[src/rtl/crack_host_sequencer.sv]
// -----------------------------------------------------------------------------
// crack_host_sequencer
//
// Host-side sequencer for a shared-bus password cracker. It loads NUM_HASHES
// 128-bit target hashes into the cracker one byte at a time, starts a run,
// and then reads back each cracked password plus its length byte. Every
// recovered password is presented on a valid/ready result port. The session
// ends when the cracker reports a turn with no further match.
//
// The cracker and the host share a bus. The host acts only when my_turn is
// high. Every strobe and go the host issues is exactly two cycles wide and is
// followed by one idle cycle.
//
// Ports
//   clk              in   1            sole clock, rising edge
//   rst_n            in   1            synchronous active-low reset
//   start            in   1            one-cycle session request (IDLE only)
//   hash_in          in   128          hash word from the upstream source
//   hash_valid       in   1            upstream hash word valid
//   hash_ready       out  1            sequencer can accept a hash word
//   new_hash_byte    out  8            hash byte presented to the cracker
//   store_hash_byte  out  1            two-cycle strobe storing new_hash_byte
//   go               out  1            two-cycle run/advance pulse
//   match_found      in   1            cracker found a password (on my_turn)
//   my_turn          in   1            cracker yields the bus to the host
//   password_byte    in   8            password / length byte from cracker
//   result_password  out  8*PW_BYTES   recovered password, first byte in MSBs
//   result_length    out  8            recovered password length
//   result_valid     out  1            result port holds a password
//   result_ready     in   1            downstream accepts the result
//   found_count      out  8            passwords delivered this session (sat.)
//   busy             out  1            high whenever not IDLE
//   done             out  1            one-cycle end-of-session flag
// -----------------------------------------------------------------------------
module crack_host_sequencer #(
   parameter int NUM_HASHES = 2,
   parameter int PW_BYTES   = 20
) (
   input  logic                  clk,
   input  logic                  rst_n,
   input  logic                  start,
   input  logic [127:0]          hash_in,
   input  logic                  hash_valid,
   output logic                  hash_ready,
   output logic [7:0]            new_hash_byte,
   output logic                  store_hash_byte,
   output logic                  go,
   input  logic                  match_found,
   input  logic                  my_turn,
   input  logic [7:0]            password_byte,
   output logic [8*PW_BYTES-1:0] result_password,
   output logic [7:0]            result_length,
   output logic                  result_valid,
   input  logic                  result_ready,
   output logic [7:0]            found_count,
   output logic                  busy,
   output logic                  done
);

   typedef enum logic [3:0] {
      IDLE,
      WAIT_HASH,
      HB_TURN,
      HB_SETUP,
      HB_STROBE,
      HB_RELEASE,
      GO_TURN,
      GO_PULSE,
      RUN_WAIT,
      PW_TURN,
      PW_GO,
      RESULT,
      DONE
   } state_t;

   localparam logic [4:0] PW_LAST  = 5'(PW_BYTES);
   localparam logic [7:0] HASH_NUM = 8'(NUM_HASHES);

   state_t                state, state_next;
   logic [127:0]          hash_reg;
   logic [3:0]            byte_idx;
   logic [7:0]            hash_cnt;
   logic [4:0]            pw_idx;
   logic [1:0]            phase;
   logic [8*PW_BYTES-1:0] pw_reg;
   logic [7:0]            len_reg;
   logic [7:0]            found_reg;

   // State register. Reset is synchronous, so a reset that arrives during a
   // strobe or a pending result still takes effect on the next edge.
   always_ff @(posedge clk) begin
      if (!rst_n)
         state <= IDLE;
      else
         state <= state_next;
   end

   // Next-state logic. A two-cycle pulse uses phases 0 and 1. A go pulse adds
   // a third, low phase (2) before the bus is handed back. A hash-byte strobe
   // hands its idle cycle to HB_RELEASE.
   always_comb begin
      state_next = state;
      case (state)
         IDLE:       if (start) state_next = WAIT_HASH;
         WAIT_HASH:  if (hash_valid) state_next = HB_TURN;
         HB_TURN:    if (my_turn) state_next = HB_SETUP;
         HB_SETUP:   state_next = HB_STROBE;
         HB_STROBE:  if (phase == 2'd1) state_next = HB_RELEASE;
         HB_RELEASE: begin
            if (byte_idx != 4'd15)
               state_next = HB_TURN;
            else if (hash_cnt < HASH_NUM)
               state_next = WAIT_HASH;
            else
               state_next = GO_TURN;
         end
         GO_TURN:    if (my_turn) state_next = GO_PULSE;
         GO_PULSE:   if (phase == 2'd2) state_next = RUN_WAIT;
         RUN_WAIT: begin
            if (my_turn)
               state_next = match_found ? PW_TURN : DONE;
         end
         PW_TURN:    if (my_turn) state_next = PW_GO;
         PW_GO: begin
            if (phase == 2'd2)
               state_next = (pw_idx < PW_LAST) ? PW_TURN : RESULT;
         end
         RESULT:     if (result_ready) state_next = RUN_WAIT;
         DONE:       state_next = IDLE;
         default:    state_next = IDLE;
      endcase
   end

   // Output logic. Every control output depends only on registered state. RESULT
   // drives neither go nor store_hash_byte, so a stalled result cannot disturb
   // the cracker.
   always_comb begin
      busy            = (state != IDLE);
      hash_ready      = (state == WAIT_HASH);
      store_hash_byte = (state == HB_STROBE);
      go              = ((state == GO_PULSE) || (state == PW_GO)) && (phase != 2'd2);
      result_valid    = (state == RESULT);
      done            = (state == DONE);
      new_hash_byte   = 8'h00;
      if ((state == HB_SETUP) || (state == HB_STROBE) || (state == HB_RELEASE))
         new_hash_byte = hash_reg[{byte_idx, 3'b000} +: 8];
      result_password = pw_reg;
      result_length   = len_reg;
      found_count     = found_reg;
   end

   // Datapath registers: hash latch, byte and hash counters, pulse phase,
   // password assembly and the found counter.
   always_ff @(posedge clk) begin
      if (!rst_n) begin
         hash_reg  <= '0;
         byte_idx  <= '0;
         hash_cnt  <= '0;
         pw_idx    <= '0;
         phase     <= '0;
         pw_reg    <= '0;
         len_reg   <= '0;
         found_reg <= '0;
      end else begin
         // The phase counts only while a pulse state is held. It restarts at
         // zero on every state change.
         if (((state == HB_STROBE) || (state == GO_PULSE) || (state == PW_GO)) &&
             (state_next == state))
            phase <= phase + 2'd1;
         else
            phase <= 2'd0;

         case (state)
            IDLE: begin
               if (start) begin
                  found_reg <= '0;
                  hash_cnt  <= '0;
               end
            end
            WAIT_HASH: begin
               if (hash_valid) begin
                  hash_reg <= hash_in;
                  byte_idx <= 4'd0;
                  if (hash_cnt != 8'hFF)
                     hash_cnt <= hash_cnt + 8'd1;
               end
            end
            HB_RELEASE: begin
               if (byte_idx != 4'd15)
                  byte_idx <= byte_idx + 4'd1;
            end
            RUN_WAIT: begin
               if (my_turn && match_found)
                  pw_idx <= 5'd0;
            end
            PW_TURN: begin
               // The first password byte lands in the most significant byte.
               // The extra byte after the password is its length.
               if (my_turn) begin
                  for (int k = 0; k < PW_BYTES; k++) begin
                     if (pw_idx == 5'(k))
                        pw_reg[8*(PW_BYTES-1-k) +: 8] <= password_byte;
                  end
                  if (pw_idx == PW_LAST)
                     len_reg <= password_byte;
               end
            end
            PW_GO: begin
               if ((phase == 2'd2) && (pw_idx < PW_LAST))
                  pw_idx <= pw_idx + 5'd1;
            end
            RESULT: begin
               if (result_ready && (found_reg != 8'hFF))
                  found_reg <= found_reg + 8'd1;
            end
            default: ;
         endcase
      end
   end

endmodule

[config.mk]
export PLATFORM = asap7
export DESIGN_NAME = crack_host_sequencer
export DESIGN_NICKNAME = d
export VERILOG_FILES = /design/src/rtl/crack_host_sequencer.sv
export SDC_FILE = /design/constraint.sdc
export NUM_CORES = 1
export LEC_CHECK = 0
export ABC_AREA = 1
export BUFFER_PORTS_ARGS = -buffer_cell BUFx4_ASAP7_75t_R
export CORE_MARGIN = 1.5
export CORE_UTILIZATION = 55
export CORNER = BC
export CTS_BUF_LIST = BUFx4_ASAP7_75t_R
export DETAILED_ROUTE_END_ITERATION = 10
export PLACE_DENSITY = 0.86
export REMOVE_ABC_BUFFERS = 1
export SLEW_MARGIN = 20
export SYNTH_ARGS = -nofsm -noshare
export SYNTH_HDL_FRONTEND = slang
export SYNTH_SLANG_ARGS = --single-unit
[constraint.sdc]
# times in ps, capacitances in fF
create_clock -name clk -period 262 [get_ports clk]
set_input_delay 13.1 -clock clk [delete_from_list [all_inputs] [get_ports clk]]
set_output_delay 13.1 -clock clk [all_outputs]
set_load 2 [all_outputs]
* Word-level counts from Yosys, hierarchy flattened
Index checks and enable logic that the tools add are counted.
Cells by class: add/sub/neg operators 5, $mul 0, div/mod/pow operators 0, order comparisons 2, eq/ne operators 46, shifts and indexed selects 1, muxes and demuxes 28, bitwise gates (word level) 0, reduce and logical (&&, ||, !) cells 44
Operator list (count):
- variable part select 128 x 8 -> 8 bit | 1
- AND reduction 3 bit | 24
- 2-to-1 mux 4 bit | 12
- one-hot mux 4 bit (12 select lines) | 1
- == test 5 x 4 -> 1 bit, second input constant | 8
- 2-to-1 mux 8 bit | 5
- one-hot mux 8 bit (2 select lines) | 2
- == test 5 bit, second input constant | 5
- == test 4 bit, second input constant | 5
- == test 5 x 3 -> 1 bit, second input constant | 4
- adder 8 x 1 -> 8 bit, second input constant | 2
- == test 4 x 3 -> 1 bit, second input constant | 4
- != test 8 bit, second input constant | 2
- == test 5 x 2 -> 1 bit, second input constant | 2
- 2-to-1 mux 5 bit | 2
- one-hot mux 5 bit (2 select lines) | 1
- 2-to-1 mux 3 bit | 3
- == test 4 x 2 -> 1 bit, second input constant | 2
- < comparator 8 x 2 -> 1 bit, second input constant | 1
- != test 2 x 1 -> 1 bit, second input constant | 4
- != test 2 bit, second input constant | 4
- one-hot mux 4 bit (2 select lines) | 1
- nonzero test 2 bit | 4
- adder 5 x 1 -> 5 bit, second input constant | 1
- other kinds (17) | 26
Storage, ports and cells: register bits after elaboration 327, latch bits 0, memory bits (writable) 0, memory bits (read-only) 0, input port bits 143, output and inout bits 190, word-level logic and storage cells 154, memories kept 0

* Logic depth before layout (Yosys ltp)
Gate-level depths: netlist (run 1).
depth after elaboration 7, mapped depth 10, mapped depth without buffers 9

* Least setup slack after synthesis (run 1)
No wires, ideal clock.
kind reg2reg, start point register state[1], end point register pw_reg[24] (netlist: result_password[24]), setup time 15.1 ps, arrival 206.3 ps, required time 246.9 ps, slack 40.7 ps, cell stages (with the launch flop) 10, buffers on the path 0, clock period less this slack 221.3 ps, path through DFFHQNx1 > INVx2 > NOR2x1 > NAND2x2 > NOR2x2 > NAND2x2 > NOR2x1 > INVx3 > OA21x2 > OA21x2
Between the ends: longest elaborated chain between the ends 2
RTL lines:
- start: declaration | RTL line 79 | state_t state, state_next;
- start signal: assignment | RTL line 95 | state <= state_next;
- == test 4 bit | RTL line 173 | case (state)
- AND reduction 3 bit (no source line)
- end signal: indexed assignment | RTL line 202 | pw_reg[8*(PW_BYTES-1-k) +: 8] <= password_byte;
- end: declaration | RTL line 85 | logic [8*PW_BYTES-1:0] pw_reg;
No other way between the ends. A chain may end at the register's enable or synchronous reset.

* Worst setup path after layout (run 1)
start point register byte_idx[0], end point output port new_hash_byte[6]
Between the ends: longest elaborated chain between the ends 2
RTL lines:
- start: declaration | RTL line 81 | logic [3:0] byte_idx;
- start signal: assignment | RTL line 190 | byte_idx <= byte_idx + 4'd1;
- variable part select 128 x 8 -> 8 bit | RTL line 146 | new_hash_byte = hash_reg[{byte_idx, 3'b000} +: 8];
- 2-to-1 mux 8 bit | RTL line 145 | if ((state == HB_SETUP) || (state == HB_STROBE) || (state == HB_RELEASE))
- end: declaration | RTL line 45 | output logic [7:0] new_hash_byte,
No other way between the ends.

==> impl_results.md, run 1 <==
- Total gr overflow: 0
- Drt pass-1 iters: 4
- CP required: 249 ps
- Largest net degree at the start of global routing: 68
- Io pins: 333
- Vias: 23200
- Starting Density: 55.9%
- Yosys top cell by area: DFFHQNx1
- Reg2reg path depth: 9
- Hold Crit Depth: 5
- Die X: 23.6 um
- Post-Synthesis Cell Area: 233 sq um
- Leading post-synthesis cells by cell area: DFFHQNx1 41%, OA21x2 9.1%, OA211x2 7.8%
- CTS buffer count: 54
- Clk sinks: 327
- Total GRT Usage: 16.1%
- Post-synth cell types: 30
- Static Leak: 224 nW
- Core footprint: 417 sq um
- Pwr Density: 13400 nW/um^2
- Register area share after synthesis: 40.9%
- Row count: 75
- RSZ-0062 raised after global routing: true
- Worst vdd ir: 0.00548 V
- Critical Path AT: 279 ps
- Net count, final: 2895
- Cells after Synth: 1883
- Final min period: 292 ps
- Global-route wire length before repair: 11400 um
- Detail Route Antenna Nets: 0
- Final WS setup: -30.2 ps
- Max-slew headroom: 54.9%
- Reg clk slew, reported paths: 15 ps
- Crit. End Element: output pin
- GPL Wtd Cong: 0.557
- Share of layout cells above drive strength 1: 54.5%
- Fill cell count: 1552
- Post-DR vias/cell: 7.88
- Post-DP HPWL: 4090 um
- # setup viols final: 56
- Hold Vio Cnt, Final: 0
- CTS tree: built
- Max-Cap Viols: 0
- Routed len/inst: 2.93 um
- Fin. max-slew vios: 0
- Max FFs per register: 160
- Vias in the first global route: 20200
- Worst slew pin tran: 144 ps
- Max clock buf depth: 3
- Setup tns final: -417 ps
- Max FO, Critical Path: 29
- Worst Hold Class: in2reg
- ANT cells: 0
- Status: finished with violations
- Layout area overhead: 37.1%
- Post-layout util: 76.7%
- Number of synthesized register bits: 327
- Die ar.: 556 sq um
- Chip height: 23.6 um
- Root Buffer: BUFx4
- Drc violations: 0
- Synth top area share: 40.9%
- Failing checks: setup timing
- F_max: 3420 MHz
- Worst Skew: 8.59 ps
- Final critical-path share of the clock period: 112%
- WS Path Type: reg2out
- Initial DRC count: 720
- Syn. warnings: 1
- WL final: 8610 um
- IO Port Bufs: 332
- Clock network latency to the later pin of the worst-skew pair: 81 ps
- H-tree Lvls: 2
- Avg Synthesized Cell Area: 0.124 sq um
- CP Launch Type: flop
==> synthesized netlist by cell type <==
cell	n
NAND2x1	188
AND4x1	4
DFFHQNx1	327
BUFx4f	1
NAND2x2	4
AND2x4	4
OA22x2	1
AND3x2	1
XOR2x2	8
INVx3	3
NOR3x1	6
NOR2x2	5
AO21x1	154
OR2x2	1
AND3x1	122
AOI21x1	47
OA21x2	207
AND2x2	45
OA211x2	155
BUFx2	122
INVx1	225
BUFx6f	6
INVx2	9
NAND3x1	7
OR4x1	4
AND5x1	1
BUFx3	21
OAI21x1	56
NOR2x1	148
AOI221x1	1
==> stage by stage <==
step | cell area (sq um) | hold WS, ps | cells | setup slack, ps | power [W]
after floorplan | 221 | 11.9 | 1733 | -275 | 0.00245
after global placement | 265 | 38.5 | 2269 | 19.8 | 0.00255
after detailed placement | 265 | 39.4 | 2269 | 13.7 | 0.00255
after CTS | 313 | -5.11 | 2863 | -14.4 | 0.00411
after global routing | 320 | 1.56 | 2940 | -40.1 | 0.00431
final | 320 | 4.81 | 2940 | -30.2 | 0.00427
==> worst max-delay path: stages (launching register included) <==
cell,delay [ps]
DFFHQNx2,49
BUFx10,26
AO21x1,24
AO21x2,21
AO21x2,19
AO21x1,19
AOI21x1,13
BUFx4f,16
==> final cells by class <==
| type | count | area, sq um | share of cell area (%) |
|---|---|---|---|
| well taps | 150 | 4.37 | 1.37 |
| repair buffers | 963 | 83.9 | 26.2 |
| clock inverters | 15 | 0.933 | 0.292 |
| clock buffers | 79 | 8.06 | 2.52 |
| flip-flops and latches | 327 | 95.4 | 29.9 |
| multi-input cells | 1169 | 116 | 36.4 |
| inverters | 237 | 10.7 | 3.36 |
==> worst paths after layout <==
check / slack (ps) / end / start
setup / recovery: -30 / new_hash_byte[6] / byte_idx[0]$_SDFFE_PN0P_
setup reg to reg: -14 / hash_reg[65]$_SDFFE_PN0P_ / state[1]$_SDFF_PN0_
hold / removal: 5 / result_length[0]$_SDFFE_PN0P_ / password_byte[0]
hold reg to reg: 39 / hash_cnt[7]$_SDFFE_PN0P_ / hash_cnt[7]$_SDFFE_PN0P_
==> report_power, final <==
group / internal [W] / leakage [nW] / switching, W / total (W)
Sequential: 0.00199 / 54.0 / 0.0000667 / 0.00205
Clock: 0.000730 / 6.57 / 0.000758 / 0.00149
Combinational: 0.000389 / 164 / 0.000339 / 0.000728
==> routing by layer <==
| layer | routed length [um] | GRT usage [%] | share of wire (%) | up-vias |
|---|---|---|---|---|
| M4 | 1320 | 5.90 | 15 | 696 |
| M3 | 4110 | 33.4 | 48 | 2756 |
| M5 | 799 | 7.57 | 9.3 | 22 |
| M2 | 2310 | 31.7 | 27 | 11700 |
| M7 | 53 | 0.0904 | 0.62 | - |
| M1 | - | - | - | 7970 |
| M6 | 14 | 0.0110 | 0.16 | 20 |
==> kinds of logic (layout without fill, tap and decap cells) <==
| family | Yosys count | in the layout | synth area share [%] |
|---|---|---|---|
| buf+inv | 387 | 1294 | 9.57 |
| compound gates | 621 | 621 | 27.9 |
| simple gates | 540 | 540 | 21.1 |
| xor+xnor | 8 | 8 | 0.550 |
| flops | 327 | 327 | 40.9 |
==> timing repair <==
item | 4_1_cts | 5_1_grt
endpoints found under the setup margin | 9 | 18
hold buffers | 478 | 66
endpoints found under the hold margin | 323 | 66
resized for setup | 36 | 37
cloned | 2 | 3
pin swaps | 4 | 15
setup buffers | 20 | 14
==> cell usage in the layout (no fill, tap or decap), types with 5 or more instances in the layout <==
master / instances
AND2x2: 43
AND2x4: 6
AND3x1: 122
AO21x1: 152
AOI21x1: 47
BUFx12f: 8
BUFx2: 544
BUFx3: 58
BUFx4: 405
BUFx4f: 10
BUFx6f: 15
DFFHQNx1: 322
DFFHQNx2: 5
INVx1: 223
INVx2: 19
INVx3: 6
NAND2x1: 185
NAND2x2: 7
NAND3x1: 7
NOR2x1: 140
NOR2x2: 13
NOR3x1: 6
OA211x2: 155
OA21x2: 207
OAI21x1: 56
XOR2x2: 8
Note: power is estimated with default switching activity, not from simulation.
==> run 2: changes to the inputs <==
CORE_ASPECT_RATIO = 1.75   (was unset)
==> run 2 against run 1 <==
The run still ends with setup timing unresolved. Sequential power hardly changed. Fmax increased by 2.3%. Highest routed layer is now M5. Non-clock buffer count shrank 4.
==> impl_results.md, run 2 (synthesis results as in run 1) <==
- H-tree Lvls: 2
- Clk sinks: 327
- Post-DR vias/cell: 7.43
- Vias: 22100
- Total GRT Usage: 15.4%
- CTS tree: built
- Max incr delay on CP: 45 ps
- WL M2: 2300 um
- M3 WL: 4020 um
- Placed instance area: 267 sq um
- CP required: 249 ps
- RSZ-0062 raised after global routing: true
- Initial DRC count: 514
- Chip height: 30.2 um
- Drc violations: 0
- Fin. max-slew vios: 0
- Most used cell, CP: AO21x1
- Max FFs per register: 160
- Static Leak: 225 nW
- CTS buffer count: 51
- Commonest cells after routing, fill and taps aside: 547 x BUFx2, 398 x BUFx4, 323 x DFFHQNx1, 222 x INVx1, 207 x OA21x2
- Final critical-path share of the clock period: 109%
- Crit. End Element: output pin
- WS Path Type: reg2out
- Worst slew pin tran: 124 ps
- Max clock buf depth: 3
- Core footprint: 418 sq um
- Max FO, Critical Path: 14
- Final min period: 286 ps
- Slowest-stage cell, CP: DFFHQNx1
- Max-slew headroom: 61.3%
- Pwr Total: 0.00415 W
- Worst hold margin: 4.54 ps
- CP delay by family, top: compound AO/OA/AOI/OAI gates
- Detail Route Antenna Nets: 0
- Status: finished with violations
- Share of layout cells above drive strength 1: 54.2%
- Post-layout util: 76.6%
- CP Launch Type: flop
- Clock network latency to the later pin of the worst-skew pair: 74 ps
- Post-route cell area: 321 sq um
- Most common cell after layout, fill and taps aside: BUFx2
- WL final: 8010 um
- Global-route wire length before repair: 11200 um
- Critical Path AT: 273 ps
- Hold Vio Cnt, Final: 0
- Row count: 100
- Final WS setup: -23.7 ps
- Reg clk slew, reported paths: 15 ps
- Routed len/inst: 2.69 um
- F_max: 3500 MHz
- M4 wire len: 1230 um
- ANT cells: 0
- Worst vdd ir: 0.00609 V
- DP Worst Slack: 23.3 ps
- # setup viols final: 8
- Worst Skew: 5.97 ps
- Failing checks: setup timing
- GPL Wtd Cong: 0.548
- Vias in the first global route: 20000
- Drt pass-1 iters: 5
- IO Port Bufs: 332
- Die ar.: 561 sq um
- Largest net degree at the start of global routing: 102
- Area of the multi-input gates: 116 sq um
- Pwr Density: 12900 nW/um^2
- Fill cell count: 1609
- Layout area overhead: 37.6%
- Die X: 18.6 um
- Io pins: 333
- Worst Hold Class: in2reg
- Max-Cap Viols: 0
- Worst path cell trace: INVx3 > BUFx12f > AO21x1 > AO21x1 > AO21x1 > AO21x1 > AOI21x1 > BUFx4f
- Post-DP HPWL: 4120 um
- Total gr overflow: 0
- Reg area: 95.4 sq um
- Net count, final: 2888
- Starting Density: 55.7%
- CP Buf/Inv Count: 3
- Root Buffer: BUFx4
==> run 2: cell types whose count changed in the layout (fill, tap and decap cells not counted), moves of 3 or more <==
cell | previous run | this run
BUFx12f | 8 | 13
BUFx2 | 544 | 547
BUFx3 | 58 | 43
BUFx4 | 405 | 398
BUFx6f | 15 | 21
==> run 2: report_power, final <==
group / internal (W) / switching [W] / total, W
clock: 0.000670 / 0.000717 / 0.00139
combinational: 0.000389 / 0.000323 / 0.000712
sequential: 0.00199 / 0.0000640 / 0.00205
==> run 2: path summary, 6_finish.rpt <==
path	to	slack, ps	depth (start not counted)	from
worst max-delay path	new_hash_byte[6]	-24	8	byte_idx[1]$_SDFFE_PN0P_
worst min register to register	hash_cnt[7]$_SDFFE_PN0P_	41	1	hash_cnt[7]$_SDFFE_PN0P_
worst min-delay path	hash_reg[38]$_SDFFE_PN0P_	5	5	hash_in[38]
worst max register to register	hash_reg[37]$_SDFFE_PN0P_	3	9	state[3]$_SDFF_PN0_
==> run 2: final cells by class <==
| cell class | count | area share [%] |
|---|---|---|
| tap | 200 | 1.82 |
| multi-input combinational | 1169 | 36.2 |
| clock buffer | 73 | 2.32 |
| inverter | 237 | 3.37 |
| timing repair buffer | 959 | 26.3 |
| clock inverter | 12 | 0.218 |
| sequential | 327 | 29.8 |
==> run 2: metrics by stage <==
| stage | cells | TNS [ps] |
|---|---|---|
| global route | 2977 | -190 |
| floorplan | 1733 | -31800 |
| finish | 2977 | -148 |
| detailed placement | 2317 | 0 |
| CTS | 2911 | -77.8 |
| global placement | 2317 | 0 |
==> run 2: metal layers <==
| layer | vias to the layer above | GRT usage, % | share of wire, % |
|---|---|---|---|
| M7 | - | 0 | 0 |
| M1 | 7950 | - | - |
| M4 | 381 | 5.92 | 15 |
| M3 | 2417 | 32.8 | 50 |
| M6 | 0 | 0 | 0 |
| M5 | 0 | 5.49 | 5.7 |
| M2 | 11400 | 30.7 | 29 |
==> run 2: worst reg2reg max path, stage by stage (launching register included) <==
cell	delay, ps
DFFHQNx2	44
BUFx3	20
NAND2x2	12
INVx1	13
AND3x2	34
INVx5	24
BUFx6f	47
NAND2x1	20
OA211x2	23
BUFx2	14
==> run 2: repair_timing <==
item	4_1_cts	5_1_grt
setup buffers	13	5
resized for setup	72	4
hold buffers	486	61
endpoints found under the hold margin	322	61
gates cloned	10	0
pin swaps	10	5
setup endpoints to repair	9	8
==> run 3: changes to the inputs <==
clock period = 290 ps   (was 262 ps; I/O delays follow)
==> run 3 against run 2 <==
The flow now finishes without violations. Cell count is 0.91% lower. Sequential share of layout area is 0.32 points higher. Non-clock buffer count is 30 lower. Via count is 0.61% lower. Cell area is 1.0% lower. Register-to-register slack better by 22 ps. Clock-buffer cell count is 6 higher. Sequential power is 9.8% lower. Die area stayed put. Total power is 8.8% lower. Global-route usage is 0.61 points lower.
==> impl_results.md, run 3 (synthesis results as in run 1) <==
- Status: completed
- Crit. End Element: output pin
- CP Launch Type: flop
- Root Buffer: BUFx4
- Reg2reg path depth: 9
- Max clock buf depth: 3
- Clock network latency to the later pin of the worst-skew pair: 74 ps
- Total GRT Usage: 14.8%
- Post-DR vias/cell: 7.45
- Initial DRC count: 550
- R2r setup slk: 25 ps
- Worst vdd ir: 0.00506 V
- Drc violations: 0
- Max FO, Critical Path: 9
- Core footprint: 418 sq um
- Io pins: 333
- Endpoint of the worst-slack reg-to-reg timing path: hash_reg[70]$_SDFFE_PN0P_
- Clk sinks: 327
- WL final: 7870 um
- CTS buffer count: 51
- Static Leak: 220 nW
- Worst Hold Endpoint: hash_reg[26]$_SDFFE_PN0P_
- Largest net degree at the start of global routing: 67
- Reg2reg start: state[1]$_SDFF_PN0_
- Reg clk slew, reported paths: 16 ps
- Net count, final: 2858
- CTS tree: built
- Final critical-path share of the clock period: 99.4%
- # setup viols final: 0
- Starting Density: 55.7%
- Vias: 22000
- Post-layout util: 75.8%
- WS Path Type: reg2out
- Pwr Density: 11900 nW/um^2
- Most common cell after layout, fill and taps aside: BUFx2
- Commonest cells after routing, fill and taps aside: 538 x BUFx2, 404 x BUFx4, 322 x DFFHQNx1, 223 x INVx1, 207 x OA21x2
- GPL Wtd Cong: 0.563
- Layout area overhead: 36.1%
- Drt pass-1 iters: 6
- Routed len/inst: 2.67 um
- Die X: 18.6 um
- Global-route wire length before repair: 10800 um
- Final min period: 288 ps
- Total gr overflow: 0
- Detail Route Antenna Nets: 0
- Chip height: 30.2 um
- Worst hold start: hash_in[26]
- CP required: 276 ps
- Worst slew pin tran: 120 ps
- Die ar.: 561 sq um
- IO Port Bufs: 332
- Post-Layout Cell Count: 2950
- RSZ-0062 raised after global routing: true
- Worst Skew: 5.38 ps
- Share of layout cells above drive strength 1: 53.9%
- Max-slew headroom: 62.6%
- Post-DP HPWL: 4100 um
- Placed insts: 2306
- Fin. max-slew vios: 0
- Critical Path AT: 274 ps
- Vias in the first global route: 19300
- Max-Cap Viols: 0
- Row count: 100
- ANT cells: 0
- F_max: 3470 MHz
- Max FFs per register: 160
- Worst Hold Class: in2reg
- Hold Crit Depth: 5
- Hold Vio Cnt, Final: 0
- H-tree Lvls: 2
-- run 3: changes by cell type in the layout (fill, tap and decap cells not counted), sizes merged --
cell,change
INV,-3
BUF,-24
-- run 3: worst max-delay path by stage --
stage / end / startpoint / slack (ps) / cells past startpoint
global route: new_hash_byte[2] / byte_idx[0]$_SDFFE_PN0P_ / -6 / 9
finish: new_hash_byte[1] / byte_idx[0]$_SDFFE_PN0P_ / 2 / 9
floorplan: new_hash_byte[0] / byte_idx[0]$_SDFFE_PN0P_ / -249 / 5
CTS: new_hash_byte[5] / byte_idx[0]$_SDFFE_PN0P_ / 2 / 7
detailed placement: result_password[73]$_SDFFE_PN0P_ / state[1]$_SDFF_PN0_ / 41 / 8
global placement: new_hash_byte[2] / state[3]$_SDFF_PN0_ / 47 / 7
-- run 3: report_power, final --
group	switching, W	leakage [nW]	internal [W]	total, W
combinational	0.000287	159	0.000347	0.000634
sequential	0.0000585	54.0	0.00179	0.00185
clock	0.000648	6.32	0.000651	0.00130
-- run 3: per-layer routing --
metal | GRT usage (%) | wire length, um
M3 | 31.8 | 3960
M6 | 0 | 2
M5 | 3.80 | 390
M2 | 31.0 | 2270
M4 | 5.03 | 1250
M7 | 0 | 0
-- run 3: timing repair --
action	in CTS	in global routing
hold buffers	481	57
resized for setup	8	42
pin swaps	1	23
setup buffers	6	9
cloned	0	3
setup endpoints to repair	8	8
hold endpoints to repair	317	57
-- run 3: area by class of cell --
type                       count  area (sq um)
clock buffer                  79          8.06
fill                        1621           101
multi-input combinational   1169           116
timing repair buffer         929          80.6
inverter                     237          10.7
tap                          200          5.83
clock inverter                 9         0.539
sequential                   327          95.4
-- run 3: critical path, stage by stage, from the launching register on --
cell,delay (ps)
DFFHQNx2,51
BUFx6f,18
BUFx12f,13
BUFx12f,14
AO21x1,16
AO21x1,18
AO21x1,18
AO21x1,20
AOI21x1,12
BUFx4f,15
-- run 3: per-stage QoR --
| step | setup slack [ps] | hold slack, ps | area (sq um) | TNS [ps] | total power, W |
|---|---|---|---|---|---|
| 3_3_place_gp | 46.9 | 38.5 | 266 | 0 | 0.00230 |
| 2_1_floorplan | -249 | 13.3 | 221 | -26346 | 0.00222 |
| 5_1_grt | -5.66 | -1.47 | 317 | -26.5 | 0.00384 |
| 4_1_cts | 1.67 | -1.28 | 310 | 0 | 0.00368 |
| 6_report | 1.80 | 2.80 | 317 | 0 | 0.00379 |
| 3_5_place_dp | 40.8 | 39.8 | 266 | 0 | 0.00230 |
